### config.mk
export PLATFORM = asap7
export DESIGN_NAME = draw_sequencer
export DESIGN_NICKNAME = d
export VERILOG_FILES = /design/src/rtl/draw_pkg.sv /design/src/rtl/draw_pixel_pipe.sv /design/src/rtl/draw_sequencer.sv
export SDC_FILE = /design/constraint.sdc
export NUM_CORES = 1
export LEC_CHECK = 0
export BUFFER_PORTS_ARGS = -buffer_cell BUFx2_ASAP7_75t_R
export CORE_ASPECT_RATIO = 1.2
export CORE_MARGIN = 1
export CORE_UTILIZATION = 44
export CORNER = BC
export DETAILED_ROUTE_END_ITERATION = 12
export GPL_TIMING_DRIVEN = 0
export PLACE_DENSITY = 0.77
export SETUP_SLACK_MARGIN = 2.0
export SYNTH_ARGS = -nofsm -noshare
export SYNTH_HDL_FRONTEND = slang
export SYNTH_HIERARCHICAL = 1
export SYNTH_MINIMUM_KEEP_SIZE = 0
export SYNTH_SLANG_ARGS = --single-unit
### constraint.sdc
# times in ps, capacitances in fF
create_clock -name Clock -period 507 [get_ports Clock]
set_input_delay 25.35 -clock Clock [delete_from_list [all_inputs] [get_ports Clock]]
set_output_delay 25.35 -clock Clock [all_outputs]
set_load 2 [all_outputs]
### src/rtl/draw_pkg.sv
// Shared screen geometry, level codes and sequencer state type for the drawer-side VGA path.
package draw_pkg;

   localparam int X_SCREEN_PIXELS = 160;
   localparam int Y_SCREEN_PIXELS = 120;
   localparam int COLOUR_W        = 3;
   localparam int X_W             = $clog2(X_SCREEN_PIXELS);
   localparam int Y_W             = $clog2(Y_SCREEN_PIXELS);
   localparam int LEVEL_W         = 3;

   localparam logic [LEVEL_W-1:0] LEVEL_START  = 3'd0;
   localparam logic [LEVEL_W-1:0] LEVEL_1      = 3'd1;
   localparam logic [LEVEL_W-1:0] LEVEL_2      = 3'd2;
   localparam logic [LEVEL_W-1:0] LEVEL_3      = 3'd3;
   localparam logic [LEVEL_W-1:0] LEVEL_FINISH = 3'd4;
   // Never a real level, so the first frame after reset always repaints the background.
   localparam logic [LEVEL_W-1:0] LEVEL_NONE   = 3'b111;

   typedef enum logic [2:0] {
      S_IDLE = 3'd0,
      S_BG   = 3'd1,
      S_GAP  = 3'd2,
      S_SPR  = 3'd3,
      S_DONE = 3'd4
   } drawState_t;

   function automatic logic [COLOUR_W-1:0] selectColour(input logic useSprite,
                                                        input logic [COLOUR_W-1:0] bgColour,
                                                        input logic [COLOUR_W-1:0] sprColour);
      return useSprite ? sprColour : bgColour;
   endfunction

endpackage

### src/rtl/draw_pixel_pipe.sv
// Two-stage alignment of a drawer address with its one-cycle-late ROM colour, producing
// a registered (vgaX, vgaY, vgaColour, vgaPlot) stream.
module draw_pixel_pipe
   import draw_pkg::*;
(
   input  logic                Clock,
   input  logic                Reset,
   input  logic                inValid,
   input  logic                inSprite,
   input  logic [X_W-1:0]      inX,
   input  logic [Y_W-1:0]      inY,
   input  logic [COLOUR_W-1:0] bgColour,
   input  logic [COLOUR_W-1:0] sprColour,
   output logic [X_W-1:0]      vgaX,
   output logic [Y_W-1:0]      vgaY,
   output logic [COLOUR_W-1:0] vgaColour,
   output logic                vgaPlot
);

   logic           stage1Valid;
   logic           stage1Sprite;
   logic [X_W-1:0] stage1X;
   logic [Y_W-1:0] stage1Y;

   // Stage 1 holds the address while its colour arrives; stage 2 is the VGA-facing register.
   always_ff @(posedge Clock or negedge Reset) begin
      if (!Reset) begin
         stage1Valid  <= 1'b0;
         stage1Sprite <= 1'b0;
         stage1X      <= {X_W{1'b0}};
         stage1Y      <= {Y_W{1'b0}};
         vgaX         <= {X_W{1'b0}};
         vgaY         <= {Y_W{1'b0}};
         vgaColour    <= {COLOUR_W{1'b0}};
         vgaPlot      <= 1'b0;
      end else begin
         stage1Valid  <= inValid;
         stage1Sprite <= inSprite;
         if (inValid) begin
            stage1X <= inX;
            stage1Y <= inY;
         end
         vgaPlot <= stage1Valid;
         if (stage1Valid) begin
            vgaX      <= stage1X;
            vgaY      <= stage1Y;
            vgaColour <= selectColour(stage1Sprite, bgColour, sprColour);
         end
      end
   end

endmodule

### src/rtl/draw_sequencer.sv
// Per-frame background/sprite draw sequencer and pixel stream mux for the VGA adapter.
// Optional build macro BG_EVERY_FRAME_EN: repaint the background on every frame, not only on level change.
module draw_sequencer
   import draw_pkg::*;
(
   input  logic                Clock,
   input  logic                Reset,
   input  logic                frameTick,
   input  logic [LEVEL_W-1:0]  currentLevel,
   input  logic [X_W-1:0]      backgroundX,
   input  logic [Y_W-1:0]      backgroundY,
   input  logic [COLOUR_W-1:0] backgroundColour,
   input  logic                backgroundDone,
   input  logic [X_W-1:0]      spriteX,
   input  logic [Y_W-1:0]      spriteY,
   input  logic [COLOUR_W-1:0] spriteColour,
   input  logic                spriteDone,
   output logic                backgroundSignal,
   output logic                spriteSignal,
   output logic [LEVEL_W-1:0]  levelLatched,
   output logic [X_W-1:0]      vgaX,
   output logic [Y_W-1:0]      vgaY,
   output logic [COLOUR_W-1:0] vgaColour,
   output logic                vgaPlot,
   output logic                busy,
   output logic                frameOverrun
);

   drawState_t         state, nextState;
   logic               pending, nextPending, overrunNext;
   logic [LEVEL_W-1:0] lastLevel, nextLastLevel, nextLevelLatched;
   logic               needBackground;
   logic               bgSignalQ, sprSignalQ;
   logic               bgValid, sprValid, pixValid, pixSprite;
   logic [X_W-1:0]     pixX;
   logic [Y_W-1:0]     pixY;

`ifdef BG_EVERY_FRAME_EN
   assign needBackground = 1'b1;
`else
   assign needBackground = (currentLevel != lastLevel);
`endif

   // Next state, one-deep frame-tick queue and level capture at frame start.
   always_comb begin
      nextState        = state;
      nextPending      = pending;
      overrunNext      = 1'b0;
      nextLastLevel    = lastLevel;
      nextLevelLatched = levelLatched;
      if (frameTick && (state != S_IDLE)) begin
         if (pending) begin
            overrunNext = 1'b1;
         end else begin
            nextPending = 1'b1;
         end
      end else begin
         overrunNext = 1'b0;
      end
      case (state)
         S_IDLE: begin
            if (frameTick || pending) begin
               nextLevelLatched = currentLevel;
               nextPending      = 1'b0;
               nextState        = needBackground ? S_BG : S_SPR;
            end else begin
               nextState = S_IDLE;
            end
         end
         S_BG: begin
            if (backgroundDone) begin
               nextLastLevel = levelLatched;
               nextState     = S_GAP;
            end else begin
               nextState = S_BG;
            end
         end
         S_GAP:   nextState = S_SPR;
         S_SPR: begin
            if (spriteDone) begin
               nextState = S_DONE;
            end else begin
               nextState = S_SPR;
            end
         end
         S_DONE:  nextState = S_IDLE;
         default: nextState = S_IDLE;
      endcase
   end

   // State and registered drawer requests; request outputs are decoded from the next state.
   always_ff @(posedge Clock or negedge Reset) begin
      if (!Reset) begin
         state            <= S_IDLE;
         pending          <= 1'b0;
         lastLevel        <= LEVEL_NONE;
         levelLatched     <= {LEVEL_W{1'b0}};
         backgroundSignal <= 1'b0;
         spriteSignal     <= 1'b0;
         busy             <= 1'b0;
         frameOverrun     <= 1'b0;
         bgSignalQ        <= 1'b0;
         sprSignalQ       <= 1'b0;
      end else begin
         state            <= nextState;
         pending          <= nextPending;
         lastLevel        <= nextLastLevel;
         levelLatched     <= nextLevelLatched;
         backgroundSignal <= (nextState == S_BG);
         spriteSignal     <= (nextState == S_SPR);
         busy             <= (nextState != S_IDLE);
         frameOverrun     <= overrunNext;
         bgSignalQ        <= backgroundSignal;
         sprSignalQ       <= spriteSignal;
      end
   end

   // The drawer spends the first request cycle initialising, so that address is not plotted.
   always_comb begin
      bgValid  = backgroundSignal & bgSignalQ & ~backgroundDone;
      sprValid = spriteSignal & sprSignalQ & ~spriteDone;
      if (spriteSignal) begin
         pixSprite = 1'b1;
         pixValid  = sprValid;
         pixX      = spriteX;
         pixY      = spriteY;
      end else begin
         pixSprite = 1'b0;
         pixValid  = bgValid;
         pixX      = backgroundX;
         pixY      = backgroundY;
      end
   end

   draw_pixel_pipe pipe (
      .Clock     (Clock),
      .Reset     (Reset),
      .inValid   (pixValid),
      .inSprite  (pixSprite),
      .inX       (pixX),
      .inY       (pixY),
      .bgColour  (backgroundColour),
      .sprColour (spriteColour),
      .vgaX      (vgaX),
      .vgaY      (vgaY),
      .vgaColour (vgaColour),
      .vgaPlot   (vgaPlot)
   );

endmodule

### asap7_excerpts/config.mk
# From asap7/config.mk (excerpt)
# The design's config.mk overrides what is set with ?=.
export DONT_USE_CELLS          = *x1p*_ASAP7* *xp*_ASAP7*
export DONT_USE_CELLS          += SDF* ICG*
export IO_PLACER_H             ?= M4
export IO_PLACER_V             ?= M5
export PLACE_DENSITY ?= 0.60
export MIN_ROUTING_LAYER       ?= M2
export MIN_CLK_ROUTING_LAYER   ?= M4
export MAX_ROUTING_LAYER       ?= M7
### asap7_excerpts/tech.lef
# From asap7/lef/asap7_tech_1x_201209.lef (excerpt)
LAYER M1
  TYPE ROUTING ;
  DIRECTION VERTICAL ;
  PITCH 0.036 ;
  WIDTH 0.018 ;
END M1
LAYER M2
  TYPE ROUTING ;
  DIRECTION HORIZONTAL ;
  WIDTH 0.018 ;
  PITCH 0.045 0.036 ;
END M2
LAYER M3
  TYPE ROUTING ;
  DIRECTION VERTICAL ;
  PITCH 0.036 ;
  WIDTH 0.018 ;
END M3
LAYER M4
  TYPE ROUTING ;
  DIRECTION HORIZONTAL ;
  PITCH 0.048 ;
  WIDTH 0.024 ;
END M4
LAYER M5
  TYPE ROUTING ;
  DIRECTION VERTICAL ;
  PITCH 0.048 ;
  WIDTH 0.024 ;
END M5
LAYER M6
  TYPE ROUTING ;
  DIRECTION HORIZONTAL ;
  PITCH 0.064 ;
  WIDTH 0.032 ;
END M6
LAYER M7
  TYPE ROUTING ;
  DIRECTION VERTICAL ;
  PITCH 0.064 ;
  WIDTH 0.032 ;
  TYPE ROUTING ;
  DIRECTION VERTICAL ;
END M7
# From asap7/lef/asap7sc7p5t_28_R_1x_220121a.lef (excerpt)
SITE asap7sc7p5t
  CLASS CORE ;
  SIZE 0.054 BY 0.270 ;
END asap7sc7p5t
### asap7_excerpts/setRC.tcl
# From asap7/setRC.tcl (excerpt)
# Resistance in kohm and capacitance in fF, per um of wire. Final timing uses extracted values instead.
set_layer_rc -layer M2 -resistance 4.62311E-02 -capacitance 1.84542E-01
set_layer_rc -layer M3 -resistance 3.63251E-02 -capacitance 1.53955E-01
set_layer_rc -layer M4 -resistance 2.03083E-02 -capacitance 1.89434E-01
set_layer_rc -layer M5 -resistance 1.93005E-02 -capacitance 1.71593E-01
set_layer_rc -layer M6 -resistance 1.18619E-02 -capacitance 1.76146E-01
set_layer_rc -layer M7 -resistance 1.25311E-02 -capacitance 1.47030E-01
set_wire_rc -signal -resistance 3.23151E-02 -capacitance 1.73323E-01
set_wire_rc -clock -resistance 5.13971E-02 -capacitance 1.44549E-01
### asap7_excerpts/cells.lib
/* An excerpt, not the whole library; the values are those that the flow read. Cells: for some kinds
   of gate, the type with the most instances after synthesis. Some cells of the worst setup path
   after layout are included. Some of that path's arcs have their delay table, in full. Units and
   nominal conditions, the same in each file, are given once. Other cells, attributes and tables are
   omitted. */
/* asap7/lib/NLDM/asap7sc7p5t_AO_RVT_FF_nldm_211120.lib.gz */
library (asap7sc7p5t_AO_RVT_FF_nldm_211120) {
  delay_model : table_lookup;
  capacitive_load_unit (1,ff);
  leakage_power_unit : "1pW";
  time_unit : "1ps";
  voltage_unit : "1V";
  input_threshold_pct_fall : 50;
  input_threshold_pct_rise : 50;
  nom_temperature : 0;
  nom_voltage : 0.77;
  output_threshold_pct_fall : 50;
  output_threshold_pct_rise : 50;
  slew_lower_threshold_pct_fall : 10;
  slew_lower_threshold_pct_rise : 10;
  slew_upper_threshold_pct_fall : 90;
  slew_upper_threshold_pct_rise : 90;
  operating_conditions (PVT_0P77V_0C) {
    process : 1;
    temperature : 0;
    voltage : 0.77;
  }
  cell (AO21x1_ASAP7_75t_R) {
    area : 0.08748;
    leakage_power () {
      value : 82.0151;
    }
    pin (Y) {
      direction : output;
      function : "(A1 * A2) + (B)";
    }
    pin (A1) {
      direction : input;
      capacitance : 0.620008;
    }
    pin (A2) {
      direction : input;
      capacitance : 0.634173;
    }
    pin (B) {
      direction : input;
      capacitance : 0.634463;
    }
  }
}
/* asap7/lib/NLDM/asap7sc7p5t_INVBUF_RVT_FF_nldm_220122.lib.gz */
library (asap7sc7p5t_INVBUF_RVT_FF_nldm_211120) {
  lu_table_template (delay_template_7x7_x1) {
    variable_1 : input_net_transition;
    variable_2 : total_output_net_capacitance;
  }
  cell (BUFx3_ASAP7_75t_R) {
    area : 0.08748;
    pin (Y) {
      direction : output;
      function : "A";
      timing () {
        related_pin : "A";
        timing_sense : positive_unate;
        timing_type : combinational;
        cell_rise (delay_template_7x7_x1) {
          index_1 ("5, 10, 20, 40, 80, 160, 320");
          index_2 ("1.44, 2.88, 5.76, 11.52, 23.04, 46.08, 92.16");
          values ( \
            "11.5991, 13.2707, 16.1685, 21.4832, 31.7658, 52.1587, 92.8633", \
            "13.1278, 14.7776, 17.6644, 22.9715, 33.2555, 53.6453, 94.3518", \
            "15.8255, 17.495, 20.3944, 25.6585, 35.9459, 56.3511, 97.0527", \
            "19.397, 21.1285, 24.0605, 29.4169, 39.6587, 60.0748, 100.767", \
            "24.01, 25.8579, 28.8689, 34.2457, 44.549, 64.9698, 105.804", \
            "29.7434, 31.8028, 35.0564, 40.4207, 50.6544, 71.1613, 111.883", \
            "36.184, 38.5544, 42.1955, 48.0169, 58.3653, 78.6883, 119.356" \
          );
        }
      }
    }
    pin (A) {
      direction : input;
      capacitance : 0.693513;
    }
  }
  cell (INVx1_ASAP7_75t_R) {
    area : 0.04374;
    leakage_power () {
      value : 32.6162;
    }
    pin (Y) {
      direction : output;
      function : "!A";
      timing () {
        related_pin : "A";
        timing_sense : negative_unate;
        timing_type : combinational;
        cell_rise (delay_template_7x7_x1) {
          index_1 ("5, 10, 20, 40, 80, 160, 320");
          index_2 ("0.72, 1.44, 2.88, 5.76, 11.52, 23.04, 46.08");
          values ( \
            "5.14806, 7.10554, 10.9386, 18.4988, 33.611, 63.8098, 124.057", \
            "6.61307, 8.77241, 12.5882, 20.1878, 35.2695, 65.3812, 125.717", \
            "8.68634, 11.5546, 16.0743, 23.6779, 38.7117, 68.7532, 129.057", \
            "11.5826, 15.3862, 21.4407, 30.6086, 45.8807, 76.0423, 136.01", \
            "15.5679, 20.7902, 28.861, 41.2033, 59.6935, 89.9615, 149.886", \
            "21.3729, 28.3053, 39.0587, 55.8996, 80.5968, 117.616, 178.899", \
            "30.1036, 39.2435, 53.6985, 75.924, 109.691, 159.007, 233.942" \
          );
        }
      }
    }
    pin (A) {
      direction : input;
      capacitance : 0.683716;
    }
  }
}
/* asap7/lib/NLDM/asap7sc7p5t_SEQ_RVT_FF_nldm_220123.lib */
library (asap7sc7p5t_SEQ_RVT_FF_nldm_220123) {
  lu_table_template (delay_template_7x7) {
    variable_1 : input_net_transition;
    variable_2 : total_output_net_capacitance;
  }
  cell (DFFASRHQNx1_ASAP7_75t_R) {
    area : 0.37908;
    leakage_power () {
      value : 190.671;
    }
    pin (QN) {
      direction : output;
      function : "IQN";
      timing () {
        related_pin : "CLK";
        timing_sense : non_unate;
        timing_type : rising_edge;
        cell_fall (delay_template_7x7) {
          index_1 ("5, 10, 20, 40, 80, 160, 320");
          index_2 ("0.72, 1.44, 2.88, 5.76, 11.52, 23.04, 46.08");
          values ( \
            "36.5224, 40.4407, 46.7566, 56.3899, 71.9257, 99.6584, 153.253", \
            "38.0546, 41.9779, 48.2945, 57.9249, 73.4601, 101.169, 154.744", \
            "40.8568, 44.7739, 51.0991, 60.73, 76.2625, 103.966, 157.508", \
            "45.0069, 48.9207, 55.2367, 64.8754, 80.4174, 108.155, 161.747", \
            "50.5199, 54.4289, 60.7485, 70.3828, 85.9414, 113.695, 167.257", \
            "57.7569, 61.6462, 67.9493, 77.5765, 93.1119, 120.851, 174.49", \
            "66.8251, 70.6945, 76.9778, 86.5942, 102.135, 129.85, 183.41" \
          );
        }
      }
    }
    pin (CLK) {
      direction : input;
      capacitance : 0.503152;
    }
    pin (D) {
      direction : input;
      capacitance : 0.623429;
    }
    pin (RESETN) {
      direction : input;
      capacitance : 0.802909;
    }
    pin (SETN) {
      direction : input;
      capacitance : 1.16446;
    }
    ff (IQN,IQNN) {
      clear : "!SETN";
      clocked_on : "CLK";
      next_state : "!D";
      preset : "!RESETN";
    }
  }
}
The excerpt's cells in the synthesized netlist:

Cells by type
* DFFASRHQNx1: count 52, area 19.712 µm²
* INVx1: count 37, area 1.618 µm²
* AO21x1: count 35, area 3.062 µm²
* BUFx3: count 4, area 0.350 µm²
* types not in the excerpt (21): count 112, area 10.833 µm²
* total: count 240, area 35.575 µm²

Cell delays on the worst setup path of the routed design:

Loads are pin plus wire capacitance. Wire resistance can move a delay away from a plain table lookup.

* kind: flip-flop to output port
* clock arrival at the launching flip-flop: 42.3 ps

Arc by arc
* DFFASRHQNx1: pins CLK->QN, edges rise->fall, input wire delay 0.0 ps, slew at the input 35.1 ps, load capacitance 5.38 fF, cell delay 62.4 ps
* INVx1: pins A->Y, edges fall->rise, input wire delay 0.3 ps, slew at the input 40.3 ps, load capacitance 5.79 fF, cell delay 30.5 ps
* BUFx3: pins A->Y, edges rise->rise, input wire delay 0.4 ps, slew at the input 42.2 ps, load capacitance 9.24 fF, cell delay 27.0 ps
* BUFx2: pins A->Y, edges rise->rise, input wire delay 1.7 ps, slew at the input 23.8 ps, load capacitance 2.22 fF, cell delay 19.0 ps

* arrival: 183.7 ps
* data required time: 481.6 ps
* setup slack: 297.9 ps

==> flow_summary.json <==
{
  "outcome": "complete, no violations",
  "rsz0062_at_grt": "no",
  "worst_r2r_endpoint": "pipe/stage1Y[4]",
  "maxSlewViolCount": 0,
  "rrSetupSlack_ps": 314,
  "synthesis.area_um2": 35.6,
  "grt_max_degree": 53,
  "power.leakage_nw": 22.0,
  "synth_area_leaders": "DFFASRHQNx1, AO21x1, OA21x2",
  "final_common_cell": "BUFx2",
  "io_buffers": 69,
  "ys_seq_area_share_pct": 55.4,
  "syn_area_per_cell_um2": 0.148,
  "start_util_pct": 44.9,
  "worst_pin_slew_ps": 173,
  "slowest_delay_ps": 62,
  "path_max_fanout": 12,
  "clock_sinks": 52,
  "path_clk_slew_ps": 35,
  "crit_type": "flip-flop to primary output",
  "cp_num_buf_inv": 3,
  "numCtsBuffers": 5,
  "final_area_um2": 46.1,
  "netlist_instances": 240,
  "fp.dieH_um": 11.9,
  "total_power_mw": 0.741,
  "vias": 2410,
  "relSlewSlack_pct": 45.9,
  "crit_end": "spriteSignal",
  "root_buffer": "BUFx2",
  "seq_area_um2": 19.7,
  "clock_skew_ps": 4.44,
  "finalWorstPathRequiredPeriod_ps": 209,
  "grt_overflow": 0,
  "cts_post_setup_buffers_inserted": 0,
  "place_congestion": 0.535,
  "crit_slowest_cell": "DFFASRHQNx1",
  "core_area_um2": 79.3,
  "synth_top_area_share_pct": 55.4,
  "ioPinCount": 70,
  "hold_violations": 0,
  "n_fill_cell": 452,
  "synth_top_cell_by_area": "DFFASRHQNx1",
  "worstReg2RegStart": "spriteSignal",
  "drc": 0,
  "clock_latency_ps": 42,
  "cp_data_arrival_time_ps": 184,
  "num_antenna_cells": 0,
  "cp_top_family": "buffers and inverters",
  "hold_class": "input pin to flip-flop",
  "cts_resized": 0,
  "first_pass_iters": 3,
  "grtUsageTotal_pct": 6.64,
  "ant_nets": 0,
  "ir_worst_vdd_uv": 3130,
  "fin_nets": 416,
  "powerDensity_nw_per_um2": 16100,
  "die_area_um2": 121,
  "die_x_um": 10.2,
  "setup_viol_count_final": 0,
  "period_share_pct": 41.2,
  "final_cell_mix": "BUFx2, DFFASRHQNx1, TIEHIx1",
  "drt-wirelength-per-cell_um": 1.40,
  "critical_path_depth": 3,
  "crit_start": "spriteSignal",
  "syn2layout_area_growth_pct": 29.5,
  "routed_via_density": 5.42,
  "cts-htree-levels": 2,
  "path_cells": "INVx1 -> BUFx3 -> BUFx2",
  "maxCapViolations": 0,
  "cts_buffer_depth": 2,
  "ys_types": 25,
  "ys_ff_latch": 52,
  "grt_pass1_wl_um": 1020,
  "cts_tree": "done",
  "worstSetupStartpointType": "flip-flop",
  "tns_ps": 0,
  "grt_pass1_vias": 2334,
  "cts_hold_buf": 5,
  "finalWirelength_um": 624,
  "drt-initial-drc-count": 29,
  "fmax_ghz": 4.78,
  "final_core_util_pct": 58.1,
  "row_count": 36,
  "reg2reg_depth": 6,
  "dp.final_hpwl_um": 497,
  "required_ps": 482,
  "crit_path_end_kind": "primary output",
  "dpl_cell_area_um2": 44.9,
  "multi_input_area_um2": 12.9,
  "yosys_warnings": 33,
  "drive_above_1_share_pct": 39.9
}
## metrics by stage
stage          hold slack (ps)  instances  setup slack (ps)
2_1_floorplan           -0.442        290               330
3_3_place_gp              37.4        431               317
3_5_place_dp              37.9        431               315
4_1_cts                  0.407        444               296
5_1_grt                   1.18        445               288
6_report                  3.46        445               298
## worst min-delay path by stage
stage / endpoint / start / slack (ps) / cells past startpoint
floorplan: lastLevel[0] / Reset / -0.4 / 0
global placement: bgSignalQ / backgroundSignal / 37 / 1
detailed placement: bgSignalQ / backgroundSignal / 38 / 1
CTS: pipe/stage1Valid / backgroundDone / 0.4 / 3
global route: pipe/stage1X[2] / spriteX[2] / 1 / 3
finish: pipe/stage1X[2] / spriteX[2] / 3 / 3
## layer usage
layer | vias up | routed length [um] | GRT usage, %
M1 | 956 | - | -
M5 | 0 | 54 | 3.44
M7 | - | 0 | 0
M2 | 1251 | 207 | 13.2
M4 | 50 | 65 | 3.08
M6 | 0 | 0 | 0
M3 | 153 | 296 | 13.2
## cell usage after synthesis
cell type	instances
DFFASRHQNx1	52
INVx1	37
AO21x1	35
OA21x2	25
NAND2x1	24
AND2x2	22
NOR2x1	14
BUFx3	4
OR3x1	4
XNOR2x2	3
AND3x1	2
AND4x1	2
BUFx2	2
BUFx6f	2
TIEHIx1	2
AO21x2	1
BUFx12f	1
BUFx4f	1
INVx5	1
NAND3x1	1
NOR2x2	1
OR2x2	1
OR2x4	1
OR3x2	1
OR4x1	1
## report_power, final
part           switching, mW  internal [mW]
combinational          0.160          0.195
sequential            0.0479          0.258
clock                 0.0501         0.0297
## logic make-up (layout without fill, tap and decap cells)
group,Yosys count,in the layout,share of synthesized area [%]
XOR/XNOR,3,3,1.35
buffers and inverters,48,131,8.11
other,2,52,0.246
AND/OR/NAND/NOR,74,74,18.8
AO/OA/AOI/OAI,61,61,16.1
flip-flops,52,52,55.4
## layout make-up
class | instances | area share, %
Clock buffer | 6 | 1.30
Tap cell | 72 | 4.56
Sequential cell | 52 | 42.8
Buffer | 10 | 2.53
Tie cell | 52 | 4.94
Inverter | 38 | 3.73
Timing Repair Buffer | 75 | 11.9
Clock inverter | 2 | 0.348
Multi-Input combinational cell | 138 | 28.0
## registers in the layout (all words and copies together) (netlist names), 3 cells and up
signal,cells
lastLevel,3
state,3
pipe/stage1Y,7
pipe/stage1X,8
pipe/vgaColour,3
levelLatched,3
pipe/vgaX,8
pipe/vgaY,7
## tightest hold or removal path, cell delays in order
cell and delay [ps]:
BUFx2 10, AO21x1 13, AO21x1 13
(Power assumes the default switching activity.)
